===== src/rtl/score_sequencer.sv =====
// rtl/score_sequencer.sv - point sequencer: accepts brick hits, meters them out at up to 3 per cycle until the win score
module score_sequencer #(
    parameter int WIN_SCORE = 24,
    parameter int PEND_MAX  = 31
) (
    input  logic       clk,
    input  logic       reset,
    input  logic       start,
    input  logic       pause,
    input  logic [7:0] hit,
    output logic [1:0] total_score,
    output logic [4:0] pending,
    output logic [6:0] issued,
    output logic       overflow,
    output logic       win,
    output logic [1:0] state
);

    typedef enum logic [1:0] {
        IDLE = 2'b00,
        RUN  = 2'b01,
        DONE = 2'b10
    } state_t;

    state_t     cur;
    logic [3:0] hit_count;
    logic [6:0] remaining;
    logic [1:0] grant;
    logic [5:0] pend_sum;
    logic       pend_sat;
    logic [6:0] issued_next;
    logic       reach_win;

    assign state = cur;

    always_comb begin
        hit_count = 4'd0;
        for (int i = 0; i < 8; i++) begin
            hit_count = hit_count + 4'(hit[i]);
        end
    end

    // Grant is limited by what is queued, the per-cycle cap of 3, and the
    // points still needed to win, so issued can never overshoot WIN_SCORE.
    always_comb begin
        remaining = 7'(WIN_SCORE) - issued;
        grant     = 2'd0;
        if (cur == RUN && !pause) begin
            grant = 2'd3;
            if (pending < 5'd3) begin
                grant = pending[1:0];
            end
            if (remaining < 7'(grant)) begin
                grant = remaining[1:0];
            end
        end
    end

    always_comb begin
        pend_sum    = 6'(pending) - 6'(grant) + 6'(hit_count);
        pend_sat    = pend_sum > 6'(PEND_MAX);
        issued_next = issued + 7'(grant);
        reach_win   = issued_next == 7'(WIN_SCORE);
    end

    always_ff @(posedge clk) begin
        if (reset) begin
            cur         <= IDLE;
            total_score <= 2'd0;
            pending     <= 5'd0;
            issued      <= 7'd0;
            overflow    <= 1'b0;
            win         <= 1'b0;
        end else begin
            case (cur)
                IDLE: begin
                    total_score <= 2'd0;
                    if (start) begin
                        cur <= RUN;
                    end
                end
                RUN: begin
                    total_score <= grant;
                    issued      <= issued_next;
                    if (pend_sat) begin
                        pending  <= 5'(PEND_MAX);
                        overflow <= 1'b1;
                    end else begin
                        pending <= pend_sum[4:0];
                    end
                    if (reach_win) begin
                        cur <= DONE;
                        win <= 1'b1;
                    end
                end
                DONE: begin
                    total_score <= 2'd0;
                    win         <= 1'b1;
                end
                default: begin
                    cur         <= IDLE;
                    total_score <= 2'd0;
                    win         <= 1'b0;
                end
            endcase
        end
    end

endmodule


===== config.mk =====
export PLATFORM = ihp-sg13g2
export DESIGN_NAME = score_sequencer
export DESIGN_NICKNAME = d
export VERILOG_FILES = /design/src/rtl/score_sequencer.sv
export SDC_FILE = /design/constraint.sdc
export NUM_CORES = 1
export LEC_CHECK = 0
export BUFFER_PORTS_ARGS = -buffer_cell sg13g2_buf_2
export CAP_MARGIN = 20
export CORE_MARGIN = 20
export CORE_UTILIZATION = 58
export CTS_BUF_LIST = sg13g2_buf_8 sg13g2_buf_16
export DETAILED_ROUTE_END_ITERATION = 7
export GPL_TIMING_DRIVEN = 0
export PLACE_DENSITY = 0.88
export SLEW_MARGIN = 30
export SYNTH_ARGS = -nofsm -noshare
export SYNTH_HDL_FRONTEND = slang
export SYNTH_SLANG_ARGS = --single-unit
export TNS_END_PERCENT = 50

===== constraint.sdc =====
create_clock -name clk -period 2.4 [get_ports clk]
set_input_delay 0.12 -clock clk [delete_from_list [all_inputs] [get_ports clk]]
set_output_delay 0.12 -clock clk [all_outputs]
set_load 0.005 [all_outputs]

==> qor.txt, run 1 <==
Gr ovfl total - 0
Die width - 111 µm
Top sig layer - Metal4
Final wirelength - 5.95 mm
PwrDens - 293 nW/µm²
Area Growth Syn to Fin - 22.5%
Max cap viols - 0
Placed insts - 267
Well-tap cell count - 0
HP Class - input pin to flip-flop
DP HPWL - 4.47 mm
Routability cong. - 0.504
Post-Route Skew - 0.00144 ns
Netlist cell types - 36
Worst R2R Setup Slack - 0.13 ns
Port bufs - 28
Max-fanout violation count - 0
Multi-input logic area - 1880 µm²
Wire length on Metal2 - 3.13 mm
Leak - 75.5 nW
First-pass GRT wire length - 9.55 mm
Length of routed Metal4 wiring - 214 µm
Sequential area share after synthesis - 30.5%
Setup_tns - 0 ns
Seq cells post-synth - 18
Syn avg cell area - 13.3 µm²
Vias in the first global route - 1646
Non-filler cells, final - 287
Slew Viols, Final - 0
Wire per inst - 20.7 µm
Hold Path Stages - 2
WHS - 0.121 ns
Tmin final - 2.27 ns
VDD IR max - 2.70 mV
Reg clk slew, reported paths - 0.03 ns
Most used DFF post-synth - dfrbpq_1
Setup WS post-layout - 0.133 ns
Initial Util - 64.1%
Dpl ws - -0.125 ns
CTS tree - built
Crit path DAT - 2.28 ns
Max frequency - 441 MHz
WS Path Type - flip-flop to flip-flop
Post-synthesis cell area - 2890 µm²
Fraction of layout cells with a size suffix above 1 - 19.5%
Top-Level Pins - 30
Filler cells - 226
CP Max Fanout - 7
Antenna violations before repair - 0
Critical path launch point type - flip-flop
Data required, critical path - 2.41 ns
Routed vias - 1675
Register area - 887 µm²
Site Rows - 17
Post-layout util - 78.6%
CP Capture Type - flip-flop
Setup violators final - 0
Max incr delay on CP - 0.27 ns
Final Hold Vio Count - 0
Status - complete, no violations
CTS max path bufs - 2
Final Power - 1.04 mW
Clk root buf - buf_8
Metal3 wire length - 2.60 mm
DR iter-0 viols - 108
Final ANT Viol Nets - 0
Die Y-Extent - 111 µm
Tcrit/Tclk final - 94.5%
Global Route Usage Sum - 6.80%
Placed cell area - 3290 µm²
Final Cell Area - 3540 µm²
CP max-delay cell - dfrbpq_1
Drt first pass iters - 4
Nets@finish - 299
Max_slew headroom - 89.2%
Pin count of the biggest net entering global routing - 9
Num CTS Buffers - 5
Tightest Pin Transition - 0.272 ns
DRC violations left - 0
Crit path cell chain - nand2_1 -> or4_1 -> a221oi_1 -> a21oi_1 -> nor4_2 -> xnor2_1 -> o21ai_1 -> nand4_1 -> buf_2 -> mux2_2 -> nand4_1 -> a21oi_1
Hold Startpoint - reset
# clock sinks - 18
H-tree levels - 2
Worst-Skew Late Latency - 0.14 ns
Gate Count Post-Synth - 218
Vias/cell - 5.84
Core area - 4500 µm²
YS warnings - 1
Full die area - 12200 µm²
Antenna Cells - 0
R2r endpoint - pending[2]
R2R Path Start - pending[1]
R2R depth - 12
Hold worst-path end - pending[4]
==> worst max-delay path by stage <==
stage                          start    endpoint  slack (ns)  cells after the start
after detailed placement    state[0]  pending[0]       -0.13                     11
after floorplan            issued[1]  pending[0]        0.26                     11
after global routing       issued[5]  pending[2]       -0.07                     12
final                     pending[1]  pending[2]        0.13                     12
after CTS                  issued[1]  pending[0]       0.009                     11
after global placement      state[0]  pending[1]       -0.11                     11
==> layout make-up <==
class                           instances  area share, %
Timing Repair Buffer                   45           10.8
Clock inverter                          2          0.308
Multi-Input combinational cell        182           53.2
Sequential cell                        18           25.1
Inverter                               12           1.85
Tie cell                               18           3.69
Buffer                                  5           1.69
Clock buffer                            5           3.33
==> cell families after synthesis <==
logic type             Yosys count  synth area share, %
AND/OR/NAND/NOR                111                 35.0
AO/OA/AOI/OAI                   48                 17.7
XOR/XNOR                        19                 9.55
flip-flops                      18                 30.5
buffers and inverters           17                 4.33
multiplexers                     4                 2.64
other                            1                0.251
==> power breakdown <==
part	internal [mW]	switching [mW]
registers	0.436	0.0197
logic	0.152	0.189
clock network	0.156	0.0844
total	0.744	0.293
==> cells in the mapped netlist, types with 2 or more instances <==
cell	number	area [µm²]
nor2b_1	5	45.4
xnor2_1	15	218
nand2b_2	2	29.0
nand3_1	6	54.4
or2_1	4	36.3
a21oi_2	3	43.5
and2_1	5	45.4
dfrbpq_1	18	882
o21ai_1	14	127
mux2_1	2	36.3
inv_1	12	65.3
nand4_1	7	76.2
a22oi_1	3	32.5
mux2_2	2	39.9
xor2_1	4	58.1
nand2_1	25	181
a221oi_1	6	87.1
buf_4	2	29.0
and4_1	2	29.0
nor2_1	29	210
nand3b_1	3	38.1
nand2b_1	7	63.5
a21oi_1	16	145
nor4_2	2	43.5
a21o_1	6	76.2
nor4_1	4	43.5
nor3_1	5	45.4
==> worst max-delay path: cells and delay by family, from the launching register on <==
family | cells | cell delay, ns
buffers and inverters | 1 | 0.13
flip-flops | 1 | 0.27
AO/OA/AOI/OAI | 4 | 0.55
XOR/XNOR | 1 | 0.18
AND/OR/NAND/NOR | 5 | 0.86
multiplexers | 1 | 0.14
==> sequential cells by signal, summed over array words and instances, names as in the netlist <==
name	cells
state	2
win	1
issued	7
pending	5
overflow	1
total_score	2
==> layer usage <==
layer | track usage [%] | vias up
Metal1 | - | 896
Metal2 | 17.6 | 726
Metal3 | 10.5 | 53
Metal4 | 0 | 0
Metal5 | 0 | -
==> placed cells by master, fill, tap and decap left out, types with 4 or more instances in the layout <==
cell	instances
a21o_1	6
a21oi_1	15
a21oi_2	4
a221oi_1	6
and2_1	5
buf_1	15
buf_2	32
buf_8	5
dfrbpq_1	15
inv_1	14
nand2_1	25
nand2b_1	7
nand3_1	6
nand4_1	7
nor2_1	29
nor2b_1	4
nor3_1	5
nor4_1	4
o21ai_1	14
or2_1	4
tiehi	18
xnor2_1	15
xor2_1	4
==> timing repair <==
action | CTS | global route
setup buffers | 1 | 12
pin swaps | 1 | 12
hold buffers | 0 | 0
endpoints found under the setup margin | 5 | 6
resized for setup | 2 | 5
(Power assumes the default switching activity.)
==> inputs of run 2 (changes only) <==
--- a/config.mk
+++ b/config.mk
@@ -12,7 +12,7 @@
 export CTS_BUF_LIST = sg13g2_buf_8 sg13g2_buf_16
 export DETAILED_ROUTE_END_ITERATION = 7
 export GPL_TIMING_DRIVEN = 0
-export PLACE_DENSITY = 0.88
+export PLACE_DENSITY_LB_ADDON = 0.05
 export SLEW_MARGIN = 30
 export SYNTH_ARGS = -nofsm -noshare
 export SYNTH_HDL_FRONTEND = slang
==> run 2 against run 1 <==
  * Combinational power hardly changed
  * Utilization unchanged
  * Cell count is the same
  * Setup slack got worse by 0.048 ns
  * Non-clock buffer count unchanged
  * Critical path depth rose by 1
  * Global-route usage unchanged
  * Largest cell class unchanged
  * Count of clock-buffer cells in the layout is the same
  * Total power increased by 0.12%
  * Routed wire length about the same
  * First-iteration DRC count rose by 6.5%
  * Highest routed layer is now Metal5
  * Critical endpoint is now pending[4]
  * Clock power about the same
==> qor.txt, run 2 (synthesis gave the netlist of run 1 again) <==
Top-Level Pins - 30 (unchanged)
Core area - 4500 µm² (unchanged)
P_int - 742 µW (-0.17%)
Clk pwr share - 23.2% (about the same)
DRC violations left - 0 (unchanged)
Tcrit/Tclk final - 96.5% (+2.0 points)
H-tree levels - 2 (unchanged)
Global Route Usage Sum - 6.80% (unchanged)
CP Max Fanout - 7 (unchanged)
WHS - 0.128 ns (+0.00708 ns)
Well-tap cell count - 0 (unchanged)
Data required, critical path - 2.39 ns (-0.02 ns)
Routed vias - 1712 (+2.2%)
Vias/cell - 5.97 (+2.2%)
Wire per inst - 20.7 µm (about the same)
Tmin final - 2.32 ns (+0.0483 ns)
Placed insts - 267 (unchanged)
Top reg by flops - issued
Length of routed Metal4 wiring - 333 µm (+56%)
Post-Route Skew - 0.00206 ns (+0.000614 ns)
CTS tree - built
CTS max path bufs - 2 (unchanged)
Drt first pass iters - 4 (unchanged)
Placed cell area - 3290 µm² (unchanged)
Site Rows - 17 (unchanged)
Vias in the first global route - 1693 (+2.9%)
DP HPWL - 4.63 mm (+3.7%)
Area Growth Syn to Fin - 22.5% (unchanged)
Crit path DAT - 2.30 ns (+0.02 ns)
HP Class - input pin to flip-flop
Global Route Metal4 Usage - 0.196% (+0.20 points)
Gr ovfl total - 0 (unchanged)
Non-filler cells, final - 287 (unchanged)
Leak - 75.1 nW (-0.52%)
CP Capture Type - flip-flop
Metal3 wire length - 2.54 mm (-2.3%)
Gr busiest metal - Metal2
Commonest non-fill, non-tap cell in the layout - buf_2
Sw Pwr - 296 µW (+0.86%)
Max_slew headroom - 88.3% (-0.85 points)
Wire length on Metal2 - 3.06 mm (-2.1%)
Clk root buf - buf_8
Die Y-Extent - 111 µm (unchanged)
# clock sinks - 18 (unchanged)
Hold-fix buffers, CTS - 0 (unchanged)
Port bufs - 28 (unchanged)
Nets@finish - 299 (unchanged)
Antenna Cells - 0 (unchanged)
Regs by FF count - issued x7, pending x5
WS Path Type - flip-flop to flip-flop
Routability cong. - 0.497 (-1.5%)
DR iter-0 viols - 115 (+6.5%)
Metal3 Resource Use GR - 10.6% (+0.12 points)
Max-fanout violation count - 0 (unchanged)
Status - complete, no violations
Slew Viols, Final - 0 (unchanged)
Max reg flops - 7 (unchanged)
Tightest Pin Transition - 0.293 ns (+0.0213 ns)
PwrDens - 293 nW/µm² (+0.12%)
VDD IR max - 6.57 mV (+140%)
Final Cell Area - 3540 µm² (unchanged)
Reg clk slew, reported paths - 0.03 ns (about the same)
Num CTS Buffers - 5 (unchanged)
Commonest cells after routing, fill and taps aside - buf_2 (32), nor2_1 (29), nand2_1 (25)
Sequential share of power - 43.9% (about the same)
Final ANT Viol Nets - 0 (unchanged)
Switch share - 28.5% (+0.21 points)
Fraction of layout cells with a size suffix above 1 - 19.5% (unchanged)
Antenna violations before repair - 0 (unchanged)
Setup_tns - 0 ns (unchanged)
Worst-Skew Late Latency - 0.14 ns (about the same)
Initial Util - 64.1% (unchanged)
Die width - 111 µm (unchanged)
Final wirelength - 5.94 mm (about the same)
Full die area - 12200 µm² (unchanged)
Max cap viols - 0 (unchanged)
Final Power - 1.04 mW (+0.12%)
Pin count of the biggest net entering global routing - 9 (unchanged)
Combinational Power Share - 32.8% (about the same)
GR Util Metal2 - 17.3% (-0.35 points)
Critical path launch point type - flip-flop
First-pass GRT wire length - 9.58 mm (+0.30%)
Max frequency - 432 MHz (-2.1%)
Setup violators final - 0 (unchanged)
Final Hold Vio Count - 0 (unchanged)
## run 2: cell counts in the layout (fill, tap and decap cells not counted)
Identical to the previous run, type by type.
## run 2: worst paths after layout
path              from         end  slack, ns  cells past startpoint
max          issued[1]  pending[4]       0.08                     13
min              reset  pending[0]       0.13                      2
max reg2reg  issued[1]  pending[4]       0.08                     13
min reg2reg   overflow    overflow       0.29                      2
## run 2: power groups by stage
stage          Clock (mW)  Sequential, mW  Combinational, mW
2_1_floorplan           0           0.458              0.232
3_3_place_gp            0           0.463              0.294
3_5_place_dp            0           0.459              0.309
4_1_cts             0.245           0.455              0.318
5_1_grt             0.258           0.459              0.373
6_report            0.241           0.456              0.341
## run 2: metrics by stage
step	utilization, %	worst slack (ns)
final	78.6	0.0847
after global routing	78.6	-0.0501
after CTS	76.5	0.0122
after detailed placement	73.2	-0.154
after global placement	72.5	-0.0921
after floorplan	-	0.261
## run 2: area by class of cell
cell class	count	area (µm²)
Multi-Input combinational cell	182	1880
Fill cell	222	965
Sequential cell	18	887
Timing Repair Buffer	45	383
Tie cell	18	131
Clock buffer	5	118
Inverter	12	65.3
Buffer	5	59.9
Clock inverter	2	10.9
## run 2: critical path: stages (launching register included)
cell and delay (ns):
dfrbpq_2 0.22, nand3b_1 0.17, or4_1 0.24, a221oi_1 0.21, a21oi_1 0.12, nor4_2 0.23
buf_1 0.14, nor4_1 0.06, a21oi_1 0.08, nand4_1 0.19, a21oi_2 0.12, buf_2 0.13
o21ai_1 0.08, a221oi_1 0.18
## run 2: layer usage
layer	vias up	part of all wire, %
Metal2	749	52
Metal1	898	-
Metal5	-	0.050
Metal3	63	43
Metal4	2	5.6
## run 2: timing repair
| action | 4_1_cts | 5_1_grt |
|---|---|---|
| pin swaps | 2 | 10 |
| endpoints found under the setup margin | 5 | 6 |
| gates resized for setup | 1 | 6 |
| setup buffers | 2 | 11 |
